File: config.mk
export PLATFORM = ihp-sg13g2
export DESIGN_NAME = led_sequencer
export DESIGN_NICKNAME = d
export VERILOG_FILES = /design/src/rtl/led_sequencer.sv
export SDC_FILE = /design/constraint.sdc
export NUM_CORES = 1
export LEC_CHECK = 0
export BUFFER_PORTS_ARGS = -buffer_cell sg13g2_buf_1
export CAP_MARGIN = 20
export CORE_UTILIZATION = 60
export CTS_BUF_LIST = sg13g2_buf_16
export DETAILED_ROUTE_END_ITERATION = 8
export HOLD_SLACK_MARGIN = 0.03
export PLACE_DENSITY = 0.78
export SLEW_MARGIN = 20
export SYNTH_ARGS = -nofsm -noshare
export SYNTH_HDL_FRONTEND = slang
export SYNTH_SLANG_ARGS = --single-unit
File: constraint.sdc
create_clock -name SYS_CLK -period 1.51 [get_ports SYS_CLK]
set_input_delay 0.151 -clock SYS_CLK [delete_from_list [all_inputs] [get_ports SYS_CLK]]
set_output_delay 0.151 -clock SYS_CLK [all_outputs]
set_load 0.03 [all_outputs]
File: src/rtl/led_sequencer.sv
// LED pattern scheduler: prescaled step tick, IDLE/RUN/PAUSE control,
// four selectable patterns on LED1..LED4 and a heartbeat on LED5.
module led_sequencer #(
   parameter int TICK_DIV = 6_000_000
) (
   input  logic       SYS_CLK,
   input  logic       RST,
   input  logic [1:0] MODE,
   input  logic       START,
   input  logic       STOP,
   output logic       BUSY,
   output logic       LED1,
   output logic       LED2,
   output logic       LED3,
   output logic       LED4,
   output logic       LED5
);

   localparam int PW = $clog2(TICK_DIV);
   localparam logic [PW-1:0] LAST = PW'(TICK_DIV - 1);

   typedef enum logic [1:0] {IDLE, RUN, PAUSE} state_t;

   state_t        state, state_n;
   logic [PW-1:0] presc, presc_n;
   logic [3:0]    pat, pat_n;
   logic          dir_dn, dir_dn_n;
   logic          hb, hb_n;
   logic [1:0]    mode_q, mode_n;
   logic          busy_q;

   function automatic logic [3:0] init_pat(input logic [1:0] m);
      return (m == 2'b01 || m == 2'b10) ? 4'b0001 : 4'b0000;
   endfunction

   always_comb begin
      state_n  = state;
      presc_n  = presc;
      pat_n    = pat;
      dir_dn_n = dir_dn;
      hb_n     = hb;
      mode_n   = mode_q;
      unique case (state)
         IDLE: begin
            presc_n  = '0;
            pat_n    = 4'b0000;
            dir_dn_n = 1'b0;
            hb_n     = 1'b0;
            // STOP outranks START even here, so both high keeps IDLE
            if (START && !STOP) begin
               state_n = RUN;
               mode_n  = MODE;
               pat_n   = init_pat(MODE);
            end
         end
         RUN: begin
            if (STOP) begin
               state_n = PAUSE;
            end else if (presc == LAST) begin
               presc_n = '0;
               hb_n    = ~hb;
               unique case (mode_q)
                  2'b00: pat_n = ~pat;
                  2'b01: pat_n = {pat[2:0], pat[3]};
                  2'b10: begin
                     if (!dir_dn) begin
                        if (pat[3]) begin
                           dir_dn_n = 1'b1;
                           pat_n    = pat >> 1;
                        end else begin
                           pat_n = pat << 1;
                        end
                     end else begin
                        if (pat[0]) begin
                           dir_dn_n = 1'b0;
                           pat_n    = pat << 1;
                        end else begin
                           pat_n = pat >> 1;
                        end
                     end
                  end
                  default: pat_n = pat + 4'd1;
               endcase
            end else begin
               presc_n = presc + PW'(1);
            end
         end
         PAUSE: begin
            if (STOP) begin
               state_n  = IDLE;
               presc_n  = '0;
               pat_n    = 4'b0000;
               dir_dn_n = 1'b0;
               hb_n     = 1'b0;
            end else if (START) begin
               state_n = RUN;
            end
         end
         default: state_n = IDLE;
      endcase
   end

   always_ff @(posedge SYS_CLK) begin
      if (RST) begin
         state  <= IDLE;
         presc  <= '0;
         pat    <= 4'b0000;
         dir_dn <= 1'b0;
         hb     <= 1'b0;
         mode_q <= 2'b00;
         busy_q <= 1'b0;
      end else begin
         state  <= state_n;
         presc  <= presc_n;
         pat    <= pat_n;
         dir_dn <= dir_dn_n;
         hb     <= hb_n;
         mode_q <= mode_n;
         busy_q <= (state_n != IDLE);
      end
   end

   assign BUSY = busy_q;
   assign LED1 = pat[0];
   assign LED2 = pat[1];
   assign LED3 = pat[2];
   assign LED4 = pat[3];
   assign LED5 = hb;

endmodule

==> metrics.md, run 1 <==
| Metric | Value |
|---|---|
| Cells resized by post-CTS repair | 0 |
| Rows | 21 |
| Area occupied by multi-input gates | 2090 um^2 |
| Register area share after synthesis | 0.419 |
| Vias in the first global route | 2,052 |
| DRC violation count after routing | 0 |
| Via Count | 2,082 |
| Mux contribution to synthesized area | 0.0141 |
| CTS tree | done |
| Pwr Density | 529 nW/um^2 |
| Slew @ Worst Pin | 0.365 ns |
| FMAX | 733 MHz |
| CP Launch Type | register |
| Status | completed |
| Num tapcells | 0 |
| CP startpoint | presc[2]$_SDFFE_PP0P_ |
| Num CTS Buffers | 9 |
| CTS Root Cell | buf_16 |
| Die Area | 13,600 um^2 |
| Largest family of logic cells by synthesized area | simple AND/OR/NAND/NOR gates |
| LEAKAGE | 125 nW |
| Post-synthesis compound-gate area fraction | 0.118 |
| Most frequent cells in the layout | buf_1, dfrbpq_1, tiehi, nor2_1, nand2_1 |
| Count of cell types in the netlist | 35 |
| # H-tree levels | 3 |
| Cell Area, Placed | 4340 um^2 |
| CP required | 1.56 ns |
| Fin area | 4800 um^2 |
| Yosys Warn Count | 1 |
| Reg2reg start | presc[2]$_SDFFE_PP0P_ |
| Final worst-path cycle share | 0.903 |
| Simple-gate share of the synthesized area | 0.357 |
| Die span in y | 116 um |
| Max Buffers Root-to-Sink | 2 |
| Fin Clk Skew | 0.00309 ns |
| Min-delay src | STOP |
| Hpwl dp | 5460 um |
| Arr. time, crit path | 1.41 ns |
| Crit-path max FO | 5 |
| Input/output buffers | 11 |
| CTS Sinks | 34 |
| Pre-antenna DRT Iters | 4 |
| Fin. max-slew vios | 0 |
| Max-fanout violation count | 0 |
| Die Width | 116 um |
| Inserted Diodes | 0 |
| Fin nets | 350 |
| Crit path time final | 1.36 ns |
| Clk Latency, worst-skew pair | 0.16 ns |
| Remaining antenna violation count | 0 |
| First-pass GRT wire length | 12,300 um |
| MaxCap Viol Count | 0 |
| Rel. slew slack | 0.855 |
| Crit path cell chain | nand4_1, buf_1, nor3_1, nand4_1, a21o_1, a21o_1 |
| Final wirelength | 7170 um |
| Share of post-route cells with drive strength above 1 | 0.0431 |
| Final setup viols | 0 |
| Cells after synthesis | 276 |
| IO Count | 12 |
| Largest net degree at the start of global routing | 9 |
| Initial antenna violation count | 0 |
| Critical path's top delay family | simple AND/OR/NAND/NOR gates |
| Max stage delay cell, worst path | nand4_1 |
| Routability congestion estimate | 0.453 |
| CP Class | register to register |
| Min-delay worst type | input port to register |
| 1st-iter DRT viols | 169 |
| Initial Util | 0.618 |
| Avg Inst Size Synth | 14.4 um^2 |
| Most common cell after layout, fill and taps aside | buf_1 |
| Post-synthesis xor/xnor area fraction | 0.0365 |
| Max rail drop VDD | 5.50 mV |
| Worst path max stage delay | 0.22 ns |
| Total GRT Usage | 0.0796 |
| Layout area overhead | 20.7% |
| Reg clk slew, reported paths | 0.02 ns |
| RSZ-0062 raised after global routing | false |
| TNS Setup | 0 ns |
| Mapped cell area | 3980 um^2 |
| Core area | 6440 um^2 |
| WL/cell | 20.6 um |
| FF+latch area | 1670 um^2 |
| Critical Path Sink Type | register |
| Synthesis-stage register bit count | 34 |
| Hold Violations, Final | 0 |
| Fillers | 312 |
| CP Buf/Inv Count | 1 |
| Post-DR vias/cell | 5.98 |
| Grt ovf | 0 |
synth_stat cells, drive strengths merged:
cell type | instances | share of area
nor2 | 35 | 0.065
dfrbpq | 34 | 0.42
nand2 | 26 | 0.048
nand4 | 20 | 0.055
a21oi | 19 | 0.045
nand3 | 17 | 0.039
buf | 15 | 0.036
o21ai | 14 | 0.032
inv | 13 | 0.018
nor3 | 9 | 0.022
and2 | 8 | 0.018
nor2b | 7 | 0.016
nand2b | 6 | 0.014
a22oi | 5 | 0.014
and3 | 5 | 0.016
nor4 | 5 | 0.014
or4 | 5 | 0.018
xnor2 | 5 | 0.018
xor2 | 5 | 0.018
a21o | 4 | 0.013
a221oi | 4 | 0.015
or2 | 4 | 0.0091
mux2 | 3 | 0.014
nand3b | 3 | 0.0096
and4 | 2 | 0.0073
or3 | 2 | 0.0064
tiehi | 1 | 0.0018
area by class of cell:
type                       count  share of cell area
clock inverter                 6             0.00681
inverter                      13              0.0147
sequential                    34               0.347
clock buffer                   9              0.0851
tie                           34              0.0514
multi-input combinational    213               0.436
timing repair buffer          39              0.0594
power breakdown:
part	total, mW	internal (mW)	switching [mW]
clock network	1.20	0.876	0.325
logic	0.101	0.0345	0.0663
registers	1.24	1.23	0.00564
through the flow:
stage	setup slack, ns	util	hold slack (ns)	instances	power [mW]
6_report	0.146	0.745	0.262	348	2.54
5_1_grt	0.0602	0.745	0.291	348	2.61
4_1_cts	0.0880	0.742	0.260	345	2.55
3_5_place_dp	0.148	0.673	0.298	330	1.35
3_3_place_gp	0.181	0.673	0.281	330	1.34
2_1_floorplan	0.322	-	0.266	309	1.32
repair_timing:
action	in CTS	in global routing
setup buffers	0	3
hold buffers	0	0
endpoints found under the setup margin	0	2
worst register-to-register path: stages, from the launching register on:
cell	delay, ns
dfrbpq_1	0.20
nand4_1	0.21
buf_1	0.17
nor3_1	0.18
nand4_1	0.22
a21o_1	0.17
a21o_1	0.11
registers in the layout, indices dropped and copies added, names as in the netlist:
name and flops:
BUSY 1, state 2, presc 23, dir_dn 1
LED5 1, pat 4, mode_q 2
layer usage:
metal,wire [um],global-route usage
Metal5,0,0
Metal4,344,0
Metal3,3060,0.118
Metal2,3760,0.213
final timing paths:
| kind | cells after the start | endpoint | slack (ns) |
|---|---|---|---|
| max | 6 | presc[21]$_SDFFE_PP0P_ | 0.15 |
| min | 2 | state[0]$_SDFF_PP0_ | 0.26 |
| max reg2reg | 6 | presc[21]$_SDFFE_PP0P_ | 0.15 |
| min reg2reg | 2 | presc[5]$_SDFFE_PP0P_ | 0.30 |
cell families after synthesis:
kind of cell,count (synthesis)
AO/OA/AOI/OAI,46
XOR/XNOR,10
buffers and inverters,28
flip-flops,34
multiplexers,3
other,1
AND/OR/NAND/NOR,154
(Power assumes the default switching activity.)
==> run 2: changes to the inputs <==
--- a/config.mk
+++ b/config.mk
@@ -7,11 +7,11 @@
 export LEC_CHECK = 0
 export BUFFER_PORTS_ARGS = -buffer_cell sg13g2_buf_1
 export CAP_MARGIN = 20
-export CORE_UTILIZATION = 60
+export CORE_UTILIZATION = 40
 export CTS_BUF_LIST = sg13g2_buf_16
 export DETAILED_ROUTE_END_ITERATION = 8
 export HOLD_SLACK_MARGIN = 0.03
-export PLACE_DENSITY = 0.78
+export PLACE_DENSITY = 0.55
 export SLEW_MARGIN = 20
 export SYNTH_ARGS = -nofsm -noshare
 export SYNTH_HDL_FRONTEND = slang
==> metrics.md, run 2 (synthesis results as in run 1) <==
| Metric | Value |
|---|---|
| Max reg flops | 23 (unchanged) |
| Crit-path max FO | 8 (+3) |
| Final wirelength | 7410 um (+3.3%) |
| Hpwl dp | 5700 um (+4.4%) |
| Share of post-route cells with drive strength above 1 | 0.0430 (-0.000124) |
| Fin. max-slew vios | 0 (unchanged) |
| Remaining antenna violation count | 0 (unchanged) |
| WL/cell | 21.2 um (+3.0%) |
| CP Class | register to register |
| Most frequent cells in the layout | buf_1, dfrbpq_1, tiehi, nor2_1, nand2_1 |
| R2r setup slk | 0.16 ns (+0.02 ns) |
| Inserted Diodes | 0 (unchanged) |
| Max stage delay cell, worst path | or4_1 |
| CTS Sinks | 34 (unchanged) |
| Final setup viols | 0 (unchanged) |
| Final worst-path cycle share | 0.893 (-0.0105) |
| # H-tree levels | 3 (unchanged) |
| Min-delay worst type | input port to register |
| CP Capture Point | pat[0]$_SDFFE_PP0P_ |
| Status | completed |
| Via Count | 2,067 (-0.72%) |
| Arr. time, crit path | 1.39 ns (-0.02 ns) |
| DRC violation count after routing | 0 (unchanged) |
| Crit path time final | 1.35 ns (-0.0158 ns) |
| Die span in y | 135 um (+16%) |
| CP startpoint | presc[2]$_SDFFE_PP0P_ |
| Critical Path Sink Type | register |
| CTS Root Cell | buf_16 |
| Max Buffers Root-to-Sink | 2 (unchanged) |
| DP Cell Count | 334 (+1.2%) |
| Reg2reg path depth | 7 (+1) |
| Total power | 2.55 mW (+0.52%) |
| Slew @ Worst Pin | 0.393 ns (+0.0284 ns) |
| 1st-iter DRT viols | 195 (+15%) |
| Rel. slew slack | 0.843 (-0.0113) |
| Hold Crit Depth | 2 (unchanged) |
| Final Non-Filler Cells | 349 (+0.29%) |
| Rows | 26 (+24%) |
| Post-DR vias/cell | 5.92 (-1.0%) |
| Pre-antenna DRT Iters | 4 (unchanged) |
| CTS tree | done |
| TNS Setup | 0 ns (unchanged) |
| Die Width | 135 um (+16%) |
| Worst reg2reg path endpoint | pat[0]$_SDFFE_PP0P_ |
| Input/output buffers | 11 (unchanged) |
| Max-fanout violation count | 0 (unchanged) |
| Hold Violations, Final | 0 (unchanged) |
| Reg2reg start | presc[2]$_SDFFE_PP0P_ |
| Layout area overhead | 21.2% |
| Post-CTS setup buffers | 0 (unchanged) |
| Grt ovf | 0 (unchanged) |
| Initial antenna violation count | 0 (unchanged) |
| CP required | 1.55 ns (about the same) |
| WHS | 0.200 ns (-0.0615 ns) |
| Biggest regs | presc (23), pat (4) |
| Cells resized by post-CTS repair | 0 (unchanged) |
| First-pass GRT wire length | 12,400 um (+0.36%) |
| Crit path cell chain | nand4_1, buf_1, or3_1, or4_1, buf_1, a221oi_1, nor3_1 |
| Fin nets | 351 (+0.29%) |
| Num CTS Buffers | 9 (unchanged) |
| LEAKAGE | 322 nW (+160%) |
| Hold buffers post-CTS | 0 (unchanged) |
| Most common cell after layout, fill and taps aside | buf_1 |
| RSZ-0062 raised after global routing | false |
| Vias in the first global route | 2,059 (+0.34%) |
| IO Count | 12 (unchanged) |
| MaxCap Viol Count | 0 (unchanged) |
| Routability congestion estimate | 0.436 (-3.8%) |
| Die Area | 18,100 um^2 (+34%) |
| Worst path max stage delay | 0.20 ns (-0.02 ns) |
| Core area | 9770 um^2 (+52%) |
| Clk Latency, worst-skew pair | 0.16 ns (about the same) |
| Pwr Density | 530 nW/um^2 (about the same) |
| Total GRT Usage | 0.0621 (-0.0174) |
| Max rail drop VDD | 5.33 mV (-3.1%) |
| Num tapcells | 0 (unchanged) |
| Crit-path most repeated cell | buf_1 |
| Top reg by flops | presc |
| Initial Util | 0.407 (-0.210) |
| Largest net degree at the start of global routing | 9 (unchanged) |
| Reg clk slew, reported paths | 0.02 ns (about the same) |
| FMAX | 742 MHz (+1.2%) |
| CP Launch Type | register |
| Fin Clk Skew | 0.00413 ns (+0.00104 ns) |
## run 2: cell count changes in the layout (fill, tap and decap cells not counted), sizes merged
cell,change
buf,+1
## run 2: layer usage
metal,global-route usage,wire length (um),vias to the layer above
Metal1,-,-,1117
Metal2,0.155,3760,903
Metal3,0.0995,3320,47
Metal4,0,325,0
Metal5,0,0,-
## run 2: power breakdown
part / switching, mW / total [mW] / internal [mW]
Clock: 0.339 / 1.22 / 0.876
Sequential: 0.00669 / 1.24 / 1.23
Combinational: 0.0643 / 0.0988 / 0.0345
## run 2: worst min-delay path by stage
stage / from / endpoint
2_1_floorplan: presc[5]$_SDFFE_PP0P_ / presc[5]$_SDFFE_PP0P_
3_3_place_gp: presc[5]$_SDFFE_PP0P_ / presc[5]$_SDFFE_PP0P_
3_5_place_dp: presc[5]$_SDFFE_PP0P_ / presc[5]$_SDFFE_PP0P_
4_1_cts: RST / pat[2]$_SDFFE_PP0P_
5_1_grt: RST / pat[2]$_SDFFE_PP0P_
6_report: RST / pat[2]$_SDFFE_PP0P_
## run 2: final cells by class
cell class	count	area, um^2
inverter	13	70.8
clock buffer	9	408
tie	34	247
sequential	34	1670
multi-input combinational	213	2090
timing repair buffer	40	307
clock inverter	6	32.7
fill	609	4940
## run 2: critical path: cells and delay by family (launching register included)
kind            cells  cell delay (ns)
buf+inv             2             0.30
compound gates      1             0.17
flops               1             0.19
simple gates        4             0.54
## run 2: stage by stage
step,cell area (um^2),utilization,setup WS [ns]
after floorplan,4220,-,0.322
after global placement,4380,0.449,0.195
after detailed placement,4380,0.449,0.155
after CTS,4820,0.494,0.155
after global routing,4820,0.494,0.0209
final,4820,0.494,0.162
==> run 3: changes to the inputs <==
--- a/config.mk
+++ b/config.mk
@@ -11,7 +11,9 @@
 export CTS_BUF_LIST = sg13g2_buf_16
 export DETAILED_ROUTE_END_ITERATION = 8
 export HOLD_SLACK_MARGIN = 0.03
+export MAX_ROUTING_LAYER = Metal4
 export PLACE_DENSITY = 0.55
+export REMOVE_ABC_BUFFERS = 1
 export SLEW_MARGIN = 20
 export SYNTH_ARGS = -nofsm -noshare
 export SYNTH_HDL_FRONTEND = slang
==> metrics.md, run 3 (synthesis results as in run 1) <==
| Metric | Value |
|---|---|
| Status | completed |
| Routability congestion estimate | 0.533 (+22%) |
| Max rail drop VDD | 5.12 mV (-4.0%) |
| Min-delay worst type | input port to register |
| Share of post-route cells with drive strength above 1 | 0.0429 (-0.000123) |
| Critical path's top delay family | simple AND/OR/NAND/NOR gates |
| Final worst-path cycle share | 0.868 (-0.0246) |
| Final wirelength | 7340 um (-0.92%) |
| WL/cell | 21.0 um (-1.2%) |
| Most frequent cells in the layout | buf_1, dfrbpq_1, tiehi, nor2_1, nand2_1 |
| Rows | 26 (unchanged) |
| Input/output buffers | 11 (unchanged) |
| DRC violation count after routing | 0 (unchanged) |
| Inserted Diodes | 0 (unchanged) |
| Min-delay src | RST |
| CP required | 1.55 ns (about the same) |
| 1st-iter DRT viols | 110 (-44%) |
| Die Area | 18,100 um^2 (unchanged) |
| Crit path cell chain | and2_1, nand4_1, or4_1, buf_1, nand4_1, a22oi_1 |
| Pre-antenna DRT Iters | 4 (unchanged) |
| WL Metal2 | 3800 um (+1.1%) |
| Die span in y | 135 um (unchanged) |
| CP Depth | 6 (-1) |
| Cells resized by post-CTS repair | 0 (unchanged) |
| LEAKAGE | 327 nW (+1.4%) |
| TNS Setup | 0 ns (unchanged) |
| Biggest regs | presc (23), pat (4) |
| CTS Sinks | 34 (unchanged) |
| Max-fanout violation count | 0 (unchanged) |
| IO Count | 12 (unchanged) |
| Max Buffers Root-to-Sink | 2 (unchanged) |
| CTS Root Cell | buf_16 |
| Hpwl dp | 5620 um (-1.5%) |
| Fin. max-slew vios | 0 (unchanged) |
| Final setup viols | 0 (unchanged) |
| Via Count | 2,080 (+0.63%) |
| CP Class | register to register |
| First-pass GRT wire length | 12,400 um (+0.23%) |
| Core area | 9770 um^2 (unchanged) |
| Remaining antenna violation count | 0 (unchanged) |
| Reg clk slew, reported paths | 0.02 ns (about the same) |
| Crit path time final | 1.31 ns (-0.0371 ns) |
| RSZ-0062 raised after global routing | false |
| Fin nets | 352 (+0.28%) |
| Wire length on Metal4 | 76 um (-77%) |
| CP Launch Type | register |
| Final Non-Filler Cells | 350 (+0.29%) |
| Arr. time, crit path | 1.35 ns (-0.04 ns) |
| Total GRT Usage | 0.0841 (+0.0220) |
| Max reg flops | 23 (unchanged) |
| Initial antenna violation count | 0 (unchanged) |
| Initial Util | 0.407 (unchanged) |
| Layout area overhead | 21.0% |
| Hold buffers post-CTS | 0 (unchanged) |
| Num CTS Buffers | 9 (unchanged) |
| WL Metal3 | 3460 um (+4.2%) |
| Die Width | 135 um (unchanged) |
| Fillers | 593 (-2.6%) |
| Worst reg2reg path endpoint | presc[10]$_SDFFE_PP0P_ |
| FMAX | 763 MHz (+2.8%) |
| Num tapcells | 0 (unchanged) |
| Crit-path max FO | 8 (unchanged) |
| Grt ovf | 0 (unchanged) |
| Slew @ Worst Pin | 0.354 ns (-0.0388 ns) |
| Post-CTS setup buffers | 0 (unchanged) |
| Rel. slew slack | 0.859 (+0.0155) |
| # H-tree levels | 3 (unchanged) |
| Largest net degree at the start of global routing | 9 (unchanged) |
| Worst path max stage delay | 0.37 ns (+0.17 ns) |
| Vias in the first global route | 2,171 (+5.4%) |
| Top reg by flops | presc |
| Hold EP | presc[9]$_SDFFE_PP0P_ |
| R2r setup slk | 0.20 ns (+0.04 ns) |
| Fin Clk Skew | 0.00440 ns (+0.000266 ns) |
| Max stage delay cell, worst path | or4_1 |
| Post-DR vias/cell | 5.94 (+0.34%) |
| CTS tree | done |
| DP Cell Count | 335 (+0.30%) |
| Clk Latency, worst-skew pair | 0.16 ns (about the same) |
| CP Buf/Inv Count | 1 (-1) |
| Reg2reg start | presc[19]$_SDFFE_PP0P_ |
| Total power | 2.55 mW (-0.22%) |
| Critical Path Sink Type | register |
| Hold Crit Depth | 2 (unchanged) |
| Most common cell after layout, fill and taps aside | buf_1 |
| Reg2reg path depth | 6 (-1) |
| Pwr Density | 529 nW/um^2 (about the same) |
| Crit-path most repeated cell | nand4_1 |
| MaxCap Viol Count | 0 (unchanged) |
| Highest routed layer | Metal4 |
| Hold Violations, Final | 0 (unchanged) |
run 3: cell types whose count changed in the layout (fill, tap and decap cells not counted), sizes merged:
cell  before  now
buf       49   50
run 3: final cells by class:
class | instances | area, um^2 | area share
flip-flops and latches | 34 | 1670 | 0.346
multi-input cells | 213 | 2090 | 0.434
repair buffers | 41 | 299 | 0.0622
clock inverters | 6 | 32.7 | 0.00678
tie cells | 34 | 247 | 0.0513
clock buffers | 9 | 408 | 0.0848
inverters | 13 | 70.8 | 0.0147
run 3: where the power goes:
group,internal (mW),switching (mW),total (mW)
combinational,0.0348,0.0667,0.102
clock,0.876,0.331,1.21
sequential,1.23,0.00701,1.24
total,2.14,0.404,2.55
run 3: layer usage:
layer   vias to the layer above  global-route usage
Metal1                     1113                   -
Metal2                      947               0.148
Metal3                       20              0.0995
Metal4                        0                   0
Metal5                        -                   -
run 3: how the worst max path moves through the flow:
stage | to | from | slack, ns
detailed placement | pat[2]$_SDFFE_PP0P_ | STOP | 0.19
CTS | pat[2]$_SDFFE_PP0P_ | presc[19]$_SDFFE_PP0P_ | 0.19
floorplan | pat[2]$_SDFFE_PP0P_ | presc[2]$_SDFFE_PP0P_ | 0.17
global route | presc[21]$_SDFFE_PP0P_ | presc[2]$_SDFFE_PP0P_ | 0.06
global placement | presc[10]$_SDFFE_PP0P_ | presc[19]$_SDFFE_PP0P_ | 0.17
finish | presc[10]$_SDFFE_PP0P_ | presc[19]$_SDFFE_PP0P_ | 0.20
run 3: worst reg2reg max path, stage delays in order (launching register included):
cell	delay [ns]
dfrbpq_1	0.21
and2_1	0.13
nand4_1	0.20
or4_1	0.37
buf_1	0.15
nand4_1	0.06
a22oi_1	0.07
run 3: metrics by stage:
stage | worst slack [ns] | cell area (um^2) | util | hold WS, ns
floorplan | 0.174 | 4070 | - | 0.201
global placement | 0.174 | 4370 | 0.448 | 0.280
detailed placement | 0.186 | 4370 | 0.448 | 0.284
CTS | 0.186 | 4810 | 0.493 | 0.213
global route | 0.0585 | 4810 | 0.493 | 0.236
finish | 0.199 | 4810 | 0.493 | 0.218
